File: config.mk
export PLATFORM = asap7
export DESIGN_NAME = sram_array
export DESIGN_NICKNAME = d
export VERILOG_FILES = /design/src/rtl/sram_pkg.sv /design/src/rtl/sram_word.sv /design/src/rtl/sram_array.sv
export SDC_FILE = /design/constraint.sdc
export NUM_CORES = 1
export LEC_CHECK = 0
export BUFFER_PORTS_ARGS = -buffer_cell BUFx2_ASAP7_75t_R
export CAP_MARGIN = 20
export CELL_PAD_IN_SITES_DETAIL_PLACEMENT = 0
export CELL_PAD_IN_SITES_GLOBAL_PLACEMENT = 1
export CORE_MARGIN = 0.75
export CORE_UTILIZATION = 50
export CORNER = BC
export DETAILED_ROUTE_END_ITERATION = 12
export MAX_ROUTING_LAYER = M5
export PLACE_DENSITY_LB_ADDON = 0.25
export SLEW_MARGIN = 20
export SYNTH_ARGS = -nofsm -noshare
export SYNTH_HDL_FRONTEND = slang
export SYNTH_SLANG_ARGS = --single-unit
export TNS_END_PERCENT = 20
File: constraint.sdc
# times in ps, capacitances in fF
create_clock -name clk -period 995 [get_ports clk]
set_input_delay 0 -clock clk [delete_from_list [all_inputs] [get_ports clk]]
set_output_delay 0 -clock clk [all_outputs]
set_load 5 [all_outputs]
File: src/rtl/sram_pkg.sv
// sram_pkg -- shared types and constants for the sram_array block.
//
// Contents:
//   state_t        access sequencer states {IDLE, PRE, ACC}, 2-bit encoding
//   PRECHARGE_VAL  per-bit value of the precharged read bus (all-ones word)
//   OOR_READ_VAL   per-bit value returned for an out-of-range read (all-zeros word)
//
// The two constants are single bits because WIDTH is a parameter of the
// users.  A word-wide pattern is built by replication, e.g.
// {WIDTH{PRECHARGE_VAL}}.
package sram_pkg;

    typedef enum logic [1:0] {
        IDLE = 2'd0,
        PRE  = 2'd1,
        ACC  = 2'd2
    } state_t;

    localparam logic PRECHARGE_VAL = 1'b1;
    localparam logic OOR_READ_VAL  = 1'b0;

endpackage

File: src/rtl/sram_word.sv
// sram_word -- one row of WIDTH bitcells.
//
// Each bitcell is a flop with an asynchronous clear.  A bit is written on
// the rising clock edge only when the row is enabled and its mask bit is set.
// With a full-ones mask the row behaves as a plain word register.
//
// Ports:
//   clk     in   rising-edge clock
//   rst     in   asynchronous active-high clear, all bits go to 0
//   row_en  in   row selected for a write this cycle
//   wmask   in   [WIDTH] per-bit write enable
//   wdata   in   [WIDTH] write data
//   q       out  [WIDTH] stored word
module sram_word #(
    parameter int WIDTH = 8
) (
    input  logic             clk,
    input  logic             rst,
    input  logic             row_en,
    input  logic [WIDTH-1:0] wmask,
    input  logic [WIDTH-1:0] wdata,
    output logic [WIDTH-1:0] q
);

    genvar gi;
    generate
        for (gi = 0; gi < WIDTH; gi = gi + 1) begin : g_bit
            logic bit_reg;

            always_ff @(posedge clk or posedge rst) begin
                if (rst) begin
                    bit_reg <= 1'b0;
                end else if (row_en && wmask[gi]) begin
                    bit_reg <= wdata[gi];
                end
            end

            assign q[gi] = bit_reg;
        end
    endgenerate

endmodule

File: src/rtl/sram_array.sv
// sram_array -- synchronous WIDTH x DEPTH SRAM macro model.
//
// A request is accepted when sel is high in IDLE (ready = 1).  The block then
// runs a fixed PRE -> ACC sequence.  In PRE the read bus is precharged to
// all-ones.  On the edge that leaves ACC, a write commits to the addressed row
// or a read loads out and pulses out_valid.  Throughput is one request every
// three cycles.  Addresses >= DEPTH drop writes and read back all-zeros.
//
// Optional feature (macro SRAM_BITMASK_EN):
//   defined   -> the wmask port exists and writes touch only the bits with mask = 1
//   undefined -> no wmask port and writes replace the whole word
//
// Ports:
//   clk        in   rising-edge clock
//   rst        in   asynchronous active-high reset; aborts any request and clears the array
//   sel        in   request valid
//   r_w        in   1 = write, 0 = read
//   addr       in   [ADDR_W] word address
//   in         in   [WIDTH] write data
//   wmask      in   [WIDTH] per-bit write enable (SRAM_BITMASK_EN only)
//   ready      out  block can accept a request
//   out        out  [WIDTH] read data, all-ones when not holding read data
//   out_valid  out  one-cycle pulse marking read data on out
module sram_array
    import sram_pkg::*;
#(
    parameter int WIDTH  = 8,
    parameter int DEPTH  = 16,
    parameter int ADDR_W = $clog2(DEPTH)
) (
    input  logic              clk,
    input  logic              rst,
    input  logic              sel,
    input  logic              r_w,
    input  logic [ADDR_W-1:0] addr,
    input  logic [WIDTH-1:0]  in,
`ifdef SRAM_BITMASK_EN
    input  logic [WIDTH-1:0]  wmask,
`endif
    output logic              ready,
    output logic [WIDTH-1:0]  out,
    output logic              out_valid
);

    state_t             state_reg;
    logic               r_w_reg;
    logic [ADDR_W-1:0]  addr_reg;
    logic [WIDTH-1:0]   in_reg;
    logic [WIDTH-1:0]   wmask_reg;
    logic               ready_reg;
    logic [WIDTH-1:0]   out_reg;
    logic               out_valid_reg;

    logic [WIDTH-1:0]   word_q [DEPTH];
    logic [DEPTH-1:0]   row_en;
    logic [WIDTH-1:0]   rd_data;
    logic               commit_write;

    // Writes land on the edge that leaves ACC.  An out-of-range address
    // matches no row, so the write is simply dropped.
    assign commit_write = (state_reg == ACC) && r_w_reg;

    genvar gi;
    generate
        for (gi = 0; gi < DEPTH; gi = gi + 1) begin : g_row
            assign row_en[gi] = commit_write && (addr_reg == ADDR_W'(gi));

            sram_word #(
                .WIDTH (WIDTH)
            ) u_word (
                .clk    (clk),
                .rst    (rst),
                .row_en (row_en[gi]),
                .wmask  (wmask_reg),
                .wdata  (in_reg),
                .q      (word_q[gi])
            );
        end
    endgenerate

    // Read mux.  It defaults to the out-of-range value so that addresses
    // beyond DEPTH, which can occur when DEPTH is not a power of two,
    // read back as zeros.
    always_comb begin
        rd_data = {WIDTH{OOR_READ_VAL}};
        for (int i = 0; i < DEPTH; i++) begin
            if (addr_reg == ADDR_W'(i)) begin
                rd_data = word_q[i];
            end
        end
    end

    // Access sequencer.  All outputs are registered here.
    always_ff @(posedge clk or posedge rst) begin
        if (rst) begin
            state_reg     <= IDLE;
            r_w_reg       <= 1'b0;
            addr_reg      <= '0;
            in_reg        <= '0;
            wmask_reg     <= '0;
            ready_reg     <= 1'b1;
            out_reg       <= {WIDTH{PRECHARGE_VAL}};
            out_valid_reg <= 1'b0;
        end else begin
            out_valid_reg <= 1'b0;
            case (state_reg)
                IDLE: begin
                    if (sel) begin
                        // Operands are frozen here.  Input changes during
                        // PRE and ACC are ignored.
                        r_w_reg   <= r_w;
                        addr_reg  <= addr;
                        in_reg    <= in;
`ifdef SRAM_BITMASK_EN
                        wmask_reg <= wmask;
`else
                        wmask_reg <= '1;
`endif
                        ready_reg <= 1'b0;
                        // Precharge the bus as the request enters PRE.  Any
                        // previously held read data is released at this point.
                        out_reg   <= {WIDTH{PRECHARGE_VAL}};
                        state_reg <= PRE;
                    end
                end
                PRE: begin
                    state_reg <= ACC;
                end
                ACC: begin
                    if (!r_w_reg) begin
                        out_reg       <= rd_data;
                        out_valid_reg <= 1'b1;
                    end
                    ready_reg <= 1'b1;
                    state_reg <= IDLE;
                end
                default: begin
                    ready_reg <= 1'b1;
                    state_reg <= IDLE;
                end
            endcase
        end
    end

    assign ready     = ready_reg;
    assign out       = out_reg;
    assign out_valid = out_valid_reg;

endmodule

==> results.env, run 1 <==
FINAL_HOLD_VIO_COUNT=1
M2WIRELENGTH_UM=1060
AREA_GROWTH_FROM_SYNTHESIS_TO_LAYOUT_PCT=16.3
CRITICAL_PATH.STARTPOINT_TYPE='flip-flop'
FINALHOLDWORSTSLACK_PS=-1.88
DR.FIRST_ITER.DRC_COUNT=274
SLEW_WORST_PIN_PS=210
SYN_AREA_PER_CELL_UM2=0.157
WORST_HOLD_STARTPOINT='sel'
REPORT.POWER.TOTAL_uW=951
KIND_OF_PATH_BEHIND_THE_TIGHTEST_HOLD_CHECK='in2reg'
ROWS=56
SLEW-LIMIT-HEADROOM_PCT=34.4
GRT_OVERFLOW_TOTAL=0
FINAL.MIN_CLOCK_PERIOD_PS=368
CRITPATHSLOWESTCELL='DFFASRHQNx1'
GRT_PASS1_WL_UM=4370
WORST_R2R_ENDPOINT='out[3]'
WHS_ENDPOINT='ready'
DESIGN.DIE.AREA_UM2=284
DRT-VIAS-PER-INSTANCE=7.68
POWER_DENSITY_nW_PER_UM2=6940
CLOCK-SKEW-FINAL_PS=8.06
INITIAL_UTILIZATION_PCT=50.8
STATIC-LEAKAGE-POWER_nW=64.7
FLIP_FLOP_COUNT_OF_THE_LARGEST_REGISTER_AFTER_LAYOUT=128
CPLARGESTDELAYFAMILY='simple AND/OR/NAND/NOR gates'
YOSYSWARNINGS=1
FINAL_CRITICAL_PATH_SHARE_OF_THE_CLOCK_PERIOD_PCT=36.9
LARGEST_DRIVER_FANOUT_ON_THE_CRITICAL_PATH=29
DIODES=0
SYNTH_CELLS=751
ROUTED-VIA-COUNT=8345
FINAL_LAYOUT_SIZE_SUFFIX_GT1_SHARE_PCT=36.9
CLK-INSERTION-DELAY-LATE_PS=67
DIEHEIGHT_UM=16.9
CRITPATHMOSTFREQUENTCELL='AO21x1'
IOS=26
MAXCAPVIOLATIONS=0
DETAILEDPLACEMENTHPWL_UM=1900
CRITICAL_PATH.N_BUFFERS_INVERTERS=0
R2R_SLACK_PS=627
TIMING_MAX_TRANSITION_VIOLATIONS_FINAL=0
TIMING.CRITICAL_PATH.TO_TYPE='flip-flop'
HTREE_LEVELS=4
FIN_NETS=977
LARGEST_NET_DEGREE_AT_THE_START_OF_GLOBAL_ROUTING=82
FAILED_CHECKS='hold timing'
DIE-WIDTH_UM=16.9
CORE_REGION_AREA_UM2=232
CRIT_PATH_MAX_INCR_DELAY_PS=111
CTSLONGESTPATHBUFFERS=2
ROUTE.DETAILED.DRC=0
DRT_PRE_ANTENNA_ITERS=4
SYNTH_SEQUENTIAL_AREA_RATIO_PCT=49.5
CRIT_TYPE='reg2reg'
YS_TYPES=38
ROUTED-WL-M4_UM=317
YOSYS_REGISTER_BITS=154
M3_LENGTH_UM=1460
SETUP-VIOLATIONS-FINAL=0
PLACEMENT.IO_BUFFERS=25
CTS_TREE='built'
CRITICAL_PATH.CELL_CHAIN='NAND2x1, NOR2x1, AO21x1, AO211x2, AO21x1, AOI22x1'
CRITICAL_PATH.REG2REG.STARTPOINT='addr_reg[2]'
CRITPATHREQUIREDTIME_PS=1044
WORSTREGTOREGCELLS=6
OUTCOME='complete, but fails checks'
GP_ROUTABILITY_CONGESTION=0.667
FILLCELLCOUNT=1159
ANT_NETS=0
SYN_AREA_UM2=118
FINALSETUPTNS_PS=0
CLK_ROOT_BUFFER_CELL='BUFx4'
CLOCK-SINKS=154
CLOCK.FMAX_MHz=2720
POSTROUTEWIRELENGTH_UM=2870
CLKSLEWWORSTSETUPHOLDPATHS_PS=20
VIA_COUNT_OF_THE_FIRST_GLOBAL_ROUTING_PASS=7477
DRT-WIRELENGTH-PER-CELL_UM=2.65
CTS_REPAIR_RESIZE_COUNT=0
MOST-COMMON-LAYOUT-CELLS='154 x DFFASRHQNx1, 154 x TIEHIx1, 118 x AOI21x1'
GRT.TOTAL_USAGE_PCT=16.3
CTS_INSERTED_BUFFERS=17
CTS_SETUP_BUFFERS=0
RSZ_0062_RAISED_AFTER_GLOBAL_ROUTING='false'
IRDROPWORSTVDD_mV=2.58
WORSTPATHARRIVAL_PS=417
MIN_PATH_CELLS=4
## logic make-up (layout without fill, tap and decap cells)
logic type      after synthesis  count (layout)  synth area share [%]
simple gates                252             252                  19.2
flops                       154             154                  49.5
buf+inv                      85             155                  5.54
other cells                   1             154                0.0371
compound gates              259             259                  25.7
## how the worst max path moves through the flow
stage	to	depth (start not counted)	startpoint
2_1_floorplan	out[0]	1	rst
3_3_place_gp	out[1]	6	addr_reg[2]
3_5_place_dp	out[3]	6	addr_reg[2]
4_1_cts	out[3]	6	addr_reg[2]
5_1_grt	out[3]	6	addr_reg[2]
6_report	out[3]	6	addr_reg[2]
## cell type report
class	count	area (um^2)	share of cell area, %
Multi-Input combinational cell	511	52.9	38.6
Clock inverter	13	2.93	2.14
Sequential cell	154	58.4	42.6
Tap cell	112	3.27	2.38
Tie cell	154	6.74	4.91
Timing Repair Buffer	100	7.83	5.71
Inverter	23	1.14	0.830
Clock buffer	19	3.83	2.80
## per-stage QoR
step	std cells	setup slack (ps)	hold slack, ps	area (um^2)	utilization, %
after CTS	1086	643	0.507	137	59.1
after global routing	1086	628	1.05	137	59.1
final	1086	627	-1.88	137	59.1
after global placement	981	651	16.4	125	53.7
after floorplan	904	586	4.88	125	-
after detailed placement	984	647	16.5	125	54.0
## per-layer routing
layer | track usage (%) | vias up | share of wire [%]
M6 | - | 0 | 0
M3 | 25.3 | 615 | 51
M4 | 3.70 | 38 | 11
M5 | 1.70 | 0 | 1.2
M1 | - | 2897 | -
M2 | 30.6 | 4795 | 37
M7 | - | - | 0
## power breakdown
part	internal, mW	total [mW]	switching (mW)	leakage [nW]
combinational	0.138	0.270	0.132	42.7
sequential	0.341	0.450	0.108	17.2
clock	0.120	0.231	0.111	4.84
## synthesized netlist by cell type
master	n	area, um^2
AND2x2	107	9.36
INVx1	19	0.831
BUFx6f	5	0.729
BUFx12f	2	0.525
INVx4	1	0.0875
AO21x1	36	3.15
DFFASRHQNx1	154	58.4
AOI221x1	1	0.204
AO22x1	1	0.131
AOI22x1	4	0.583
BUFx3	8	0.700
NOR2x1	6	0.525
TIEHIx1	1	0.0437
OAI21x1	1	0.117
INVx3	1	0.0729
AO22x2	1	0.146
OR2x2	18	1.57
BUFx4f	1	0.117
OA22x2	16	2.33
NOR2x2	1	0.146
NAND2x2	2	0.292
AND2x4	1	0.146
AND3x1	34	2.97
AO211x2	2	0.467
INVx2	2	0.117
OA33x2	12	1.75
AND4x1	14	1.43
OA222x2	5	0.875
OA21x2	45	4.59
OA221x2	1	0.233
NAND2x1	44	3.85
BUFx2	46	3.35
OR3x1	19	1.66
AOI21x1	118	13.8
AND5x1	1	0.117
OR4x1	5	0.510
AO221x1	5	0.729
OA211x2	11	1.28
## worst register-to-register path, stage delays in order (launching register included)
cell,delay [ps]
DFFASRHQNx1,111
NAND2x1,95
NOR2x1,68
AO21x1,33
AO211x2,17
AO21x1,17
AOI22x1,10
## what timing repair did
action                                  CTS  global route
hold buffers                             70             0
endpoints found under the setup margin    0             0
hold endpoints to repair                 84             0
(Power assumes the default switching activity.)
==> inputs of run 2 (changes only) <==
- clock period: 995 -> 374 ps (I/O delays scaled with it)
==> run 2 against run 1 <==
The run now ends clean. Worst setup slack got worse by 530 ps. Non-clock buffer count up 8. Count of clock-buffer cells in the layout is the same. Core utilization grew 0.16 points. Combinational power grew to 2.7 times the previous value. Highest routed layer unchanged.
==> results.env, run 2 (same netlist as run 1, synthesis figures left out) <==
PLACEMENT_SETUP_SLACK_PS=113  # -534 ps
DRT-WIRELENGTH-PER-CELL_UM=2.66  # +0.51%
DRT_PRE_ANTENNA_ITERS=4  # unchanged
CTSLONGESTPATHBUFFERS=2  # unchanged
FINALHOLDWORSTSLACK_PS=1.02  # +2.90 ps
TIMING_MAX_TRANSITION_VIOLATIONS_FINAL=0  # unchanged
FIN_NETS=985  # +0.82%
STATIC-LEAKAGE-POWER_nW=64.9  # +0.24%
DRT-VIAS-PER-INSTANCE=7.68  # about the same
POWER_DENSITY_nW_PER_UM2=18400  # +160%
FINAL.MIN_CLOCK_PERIOD_PS=274  # -93.9 ps
GP_ROUTABILITY_CONGESTION=0.709  # +6.3%
DIEHEIGHT_UM=16.9  # unchanged
CLKSLEWWORSTSETUPHOLDPATHS_PS=13  # -7 ps
CTS_TREE='built'
DR.FIRST_ITER.DRC_COUNT=272  # -0.73%
SETUP-VIOLATIONS-FINAL=0  # unchanged
CLOCK-SKEW-FINAL_PS=8.04  # -0.0220 ps
LARGEST_DRIVER_FANOUT_ON_THE_CRITICAL_PATH=20  # -31%
GRT_OVERFLOW_TOTAL=0  # unchanged
IOS=26  # unchanged
PLACEMENT.IO_BUFFERS=25  # unchanged
CTS_HOLD_BUFFERS=70  # unchanged
FINAL_HOLD_VIO_COUNT=0  # -1
DETAILEDPLACEMENTHPWL_UM=1970  # +3.6%
AREA_GROWTH_FROM_SYNTHESIS_TO_LAYOUT_PCT=16.6
CLOCK-SINKS=154  # unchanged
MOST-COMMON-LAYOUT-CELLS='154 x DFFASRHQNx1, 154 x TIEHIx1, 118 x AOI21x1'
INITIAL_UTILIZATION_PCT=50.8  # unchanged
DESIGN.DIE.AREA_UM2=284  # unchanged
VIA_COUNT_OF_THE_FIRST_GLOBAL_ROUTING_PASS=7586  # +1.5%
FINAL_CRITICAL_PATH_SHARE_OF_THE_CLOCK_PERIOD_PCT=73.2  # +36 points
SLEW_WORST_PIN_PS=145  # -65.3 ps
UTILIZATION_PCT=59.3  # +0.16 points
POSTROUTEWIRELENGTH_UM=2910  # +1.3%
SLEW-LIMIT-HEADROOM_PCT=54.8  # +20 points
FINAL_LAYOUT_SIZE_SUFFIX_GT1_SHARE_PCT=37.4  # +0.51 points
ROUTE.DETAILED.DRC=0  # unchanged
TIMING.CRITICAL_PATH.TO_TYPE='flip-flop'
CTS_INSERTED_BUFFERS=17  # unchanged
CRIT_TYPE='reg2reg'
RSZ_0062_RAISED_AFTER_GLOBAL_ROUTING='false'
MAXCAPVIOLATIONS=0  # unchanged
OUTCOME='completed'
GRT.TOTAL_USAGE_PCT=16.5  # +0.20 points
FINALSETUPTNS_PS=0  # unchanged
IRDROPWORSTVDD_mV=5.55  # +120%
KIND_OF_PATH_BEHIND_THE_TIGHTEST_HOLD_CHECK='in2async'
GRT_PASS1_WL_UM=4400  # +0.85%
ANT_NETS=0  # unchanged
INSTANCES_NO_FILL=1094  # +0.74%
ROUTED-VIA-COUNT=8402  # +0.68%
DIODES=0  # unchanged
ROWS=56  # unchanged
CRITPATHREQUIREDTIME_PS=422  # -622 ps
CLK-INSERTION-DELAY-LATE_PS=67  # about the same
DIE-WIDTH_UM=16.9  # unchanged
CORE_REGION_AREA_UM2=232  # unchanged
HTREE_LEVELS=4  # unchanged
CRIT_PATH_SETUP_SLACK_LAYOUT_PS=100  # -527 ps
CLK_ROOT_BUFFER_CELL='BUFx4'
FLIP_FLOP_COUNT_OF_THE_LARGEST_REGISTER_AFTER_LAYOUT=128  # unchanged
WORSTPATHARRIVAL_PS=321  # -95 ps
PLACE.DETAILED.INSTANCES=991  # +0.71%
CRITICAL_PATH.STARTPOINT_TYPE='flip-flop'
CTS_SETUP_BUFFERS=0  # unchanged
LARGEST_NET_DEGREE_AT_THE_START_OF_GLOBAL_ROUTING=50  # -39%
CTS_REPAIR_RESIZE_COUNT=0  # unchanged
CLOCK.FMAX_MHz=3650  # +34%
[run 2: final timing paths]
check / slack, ps / cells after the start / endpoint / start
max in group asynchronous: 277 / 7 / out[3] / rst
worst min-delay path: 1 / 7 / g_row[9].u_word.g_bit[1].bit_reg / rst
worst min register to register: 39 / 1 / g_row[4].u_word.g_bit[1].bit_reg / g_row[4].u_word.g_bit[1].bit_reg
min in group clk: 5 / 7 / in_reg[1] / in[1]
worst max register to register: 100 / 5 / g_row[12].u_word.g_bit[0].bit_reg / addr_reg[1]
worst max-delay path: 100 / 5 / g_row[12].u_word.g_bit[0].bit_reg / addr_reg[1]
[run 2: final cells by class]
| cell class | count | area (um^2) |
|---|---|---|
| Tie cell | 154 | 6.74 |
| Inverter | 23 | 1.14 |
| Multi-Input combinational cell | 511 | 52.9 |
| Timing Repair Buffer | 108 | 8.28 |
| Tap cell | 112 | 3.27 |
| Sequential cell | 154 | 58.4 |
| Fill cell | 1185 | 94.5 |
| Clock inverter | 13 | 2.90 |
| Clock buffer | 19 | 3.78 |
[run 2: worst max-delay path, cell delays in order (launching register included)]
cell         delay [ps]
DFFASRHQNx1          70
BUFx3                39
AND4x1               58
NAND2x1              46
NAND2x1              18
OA21x2               17
[run 2: stage by stage]
step                area, um^2  total power, mW
finish                     137             2.53
global route               137             2.58
CTS                        137             2.51
detailed placement         126             1.89
global placement           125             1.88
floorplan                  125             1.78
[run 2: power breakdown]
group / internal [mW] / switching [mW] / total [mW] / leakage [nW]
Sequential: 0.909 / 0.279 / 1.19 / 17.2
Clock: 0.313 / 0.293 / 0.605 / 4.75
Combinational: 0.366 / 0.367 / 0.733 / 43.0
[run 2: layer usage]
metal	up-vias	part of all wire, %	GRT usage [%]	wire length (um)
M1	2913	-	-	-
M2	4765	36	30.0	1050
M3	666	52	26.5	1510
M4	58	10	3.28	303
M5	0	1.7	1.96	50
M6	0	0	-	0
M7	-	0	-	0
==> inputs of run 3 (changes only) <==
- clock period: 374 -> 260 ps (I/O delays scaled with it)
==> run 3 against run 2 <==
Clock skew is 3.0 ps lower. Register-to-register slack got worse by 84 ps. Critical path depth up 1. Worst hold slack gained 5.8 ps. Routed wire length down 1.3%. Design area up 1.0%. First-iteration DRC count fell by 7.0%. Core utilization up 0.62 points.
==> results.env, run 3 (same netlist as run 1, synthesis figures left out) <==
IOS=26  # unchanged
ROWS=56  # unchanged
CLKSLEWWORSTSETUPHOLDPATHS_PS=16  # +3 ps
M2_USAGE_PCT=30.0  # -0.046 points
CRIT_TYPE='reg2reg'
CLOCK.FMAX_MHz=4110  # +12%
DR.FIRST_ITER.DRC_COUNT=253  # -7.0%
FIN_NETS=1006  # +2.1%
FLIP_FLOP_COUNT_OF_THE_LARGEST_REGISTER_AFTER_LAYOUT=128  # unchanged
RSZ_0062_RAISED_AFTER_GLOBAL_ROUTING='false'
CRITPATHREQUIREDTIME_PS=307  # -114 ps
GRT_USE_M4_PCT=3.07  # -0.21 points
DESIGN.DIE.AREA_UM2=284  # unchanged
FINALSETUPTNS_PS=0  # unchanged
VIA_COUNT_OF_THE_FIRST_GLOBAL_ROUTING_PASS=7698  # +1.5%
CTSLONGESTPATHBUFFERS=2  # unchanged
IRDROPWORSTVDD_mV=8.34  # +50%
UTILIZATION_PCT=59.9  # +0.62 points
CTS_SETUP_BUFFERS=0  # unchanged
ROUTED-WL-M4_UM=266  # -12%
SETUP-VIOLATIONS-FINAL=0  # unchanged
CTS_INSERTED_BUFFERS=17  # unchanged
M3_LENGTH_UM=1490  # -0.93%
CLOCK-SINKS=154  # unchanged
TIMING.CRITICAL_PATH.TO_TYPE='flip-flop'
GRT_OVERFLOW_TOTAL=0  # unchanged
CTS_TREE='built'
LARGEST_NET_DEGREE_AT_THE_START_OF_GLOBAL_ROUTING=60  # +20%
MAXCAPVIOLATIONS=0  # unchanged
DRT_PRE_ANTENNA_ITERS=4  # unchanged
DIEHEIGHT_UM=16.9  # unchanged
PLACEMENT.IO_BUFFERS=25  # unchanged
ROUTE.DETAILED.DRC=0  # unchanged
AREA_GROWTH_FROM_SYNTHESIS_TO_LAYOUT_PCT=17.8
OUTCOME='completed'
FINAL_HOLD_VIO_COUNT=0  # unchanged
M2WIRELENGTH_UM=1070  # +2.2%
GRT_PASS1_WL_UM=4400  # -0.11%
ANT_NETS=0  # unchanged
GLOBALROUTE.BUSIESTLAYER='M2'
FINAL.MIN_CLOCK_PERIOD_PS=243  # -30.3 ps
KIND_OF_PATH_BEHIND_THE_TIGHTEST_HOLD_CHECK='in2async'
WORSTREGTOREGCELLS=6  # +1
GRT.TOTAL_USAGE_PCT=16.4  # -0.10 points
DIODES=0  # unchanged
SLEW_WORST_PIN_PS=136  # -9.03 ps
INITIAL_UTILIZATION_PCT=50.8  # unchanged
DIE-WIDTH_UM=16.9  # unchanged
DRT-WIRELENGTH-PER-CELL_UM=2.57  # -3.2%
CLK-INSERTION-DELAY-LATE_PS=64  # -3 ps
LARGEST_DRIVER_FANOUT_ON_THE_CRITICAL_PATH=27  # +35%
STATIC-LEAKAGE-POWER_nW=67.2  # +3.6%
MOST-COMMON-LAYOUT-CELLS='154 x DFFASRHQNx1, 154 x TIEHIx1, 118 x AOI21x1'
DRT-VIAS-PER-INSTANCE=7.58  # -1.3%
SLEW-LIMIT-HEADROOM_PCT=57.6  # +2.8 points
POSTROUTEWIRELENGTH_UM=2870  # -1.3%
WORSTPATHARRIVAL_PS=291  # -31 ps
FINAL_CRITICAL_PATH_SHARE_OF_THE_CLOCK_PERIOD_PCT=93.6  # +20 points
GP_ROUTABILITY_CONGESTION=0.705  # -0.56%
ROUTED-VIA-COUNT=8450  # +0.57%
TIMING_MAX_TRANSITION_VIOLATIONS_FINAL=0  # unchanged
CLK_ROOT_BUFFER_CELL='BUFx4'
DETAILEDPLACEMENTHPWL_UM=1980  # +0.53%
CORE_REGION_AREA_UM2=232  # unchanged
GRT_USE_M3_PCT=26.5  # unchanged
FINAL_LAYOUT_SIZE_SUFFIX_GT1_SHARE_PCT=38.7  # +1.3 points
CLOCK-SKEW-FINAL_PS=5.08  # -2.95 ps
CRITICAL_PATH.STARTPOINT_TYPE='flip-flop'
POWER_DENSITY_nW_PER_UM2=26100  # +42%
HTREE_LEVELS=4  # unchanged
-- run 3: cell count changes in the layout (fill, tap and decap cells not counted) --
cell,delta
INVx3,+2
BUFx6f,+3
BUFx3,+17
BUFx16f,-1
BUFx2,+2
CKINVDCx6p67,+1
CKINVDCx5p33,-2
BUFx8,-1
-- run 3: worst paths after layout --
check                                                   end  slack, ps                        startpoint
setup / recovery           g_row[9].u_word.g_bit[0].bit_reg         17                       addr_reg[1]
hold / removal             g_row[8].u_word.g_bit[4].bit_reg          7                               rst
setup reg to reg           g_row[9].u_word.g_bit[0].bit_reg         17                       addr_reg[1]
hold reg to reg            g_row[5].u_word.g_bit[3].bit_reg         39  g_row[5].u_word.g_bit[3].bit_reg
max in group asynchronous                             ready        163                               rst
min in group clk                                  in_reg[7]          8                             in[7]
-- run 3: report_power, final --
group          total, mW  leakage [nW]  switching, mW  internal [mW]
Combinational       1.08          45.4          0.541          0.538
Clock              0.849          4.62          0.415          0.433
Sequential          1.69          17.2          0.383           1.31
Total               3.62          67.2           1.34           2.28
-- run 3: layer usage --
metal | vias up | share of wire, %
M1 | 2955 | -
M2 | 4886 | 37
M3 | 561 | 52
M4 | 48 | 9.3
M5 | 0 | 1.4
M6 | 0 | 0
M7 | - | 0
-- run 3: stage by stage --
stage	hold WS, ps	instance area, um^2	setup slack, ps	instances	total power, mW
6_report	6.83	139	16.6	1115	3.62
5_1_grt	6.90	139	15.8	1115	3.71
3_5_place_dp	16.4	127	31.7	1010	2.73
4_1_cts	7.18	139	26.5	1115	3.60
3_3_place_gp	16.4	127	34.9	1010	2.71
2_1_floorplan	4.88	125	52.6	904	2.56
-- run 3: what timing repair did --
action,CTS,global route
hold buffers,73,0
resized for setup,0,0
hold endpoints to repair,71,0
-- run 3: critical path, stage by stage, from the launching register on --
cell and delay [ps]:
DFFASRHQNx1 44, BUFx6f 23, NAND2x1 34, NOR2x1 42, BUFx3 28, NAND2x2 20, OA21x2 23
-- run 3: final cells by class --
cell class	instances	area (um^2)
Fill cell	1185	93.0
Sequential cell	154	58.4
Multi-Input combinational cell	511	52.9
Timing Repair Buffer	129	10.0
Tie cell	154	6.74
Clock buffer	18	3.60
Tap cell	112	3.27
Clock inverter	14	2.76
Inverter	23	1.14
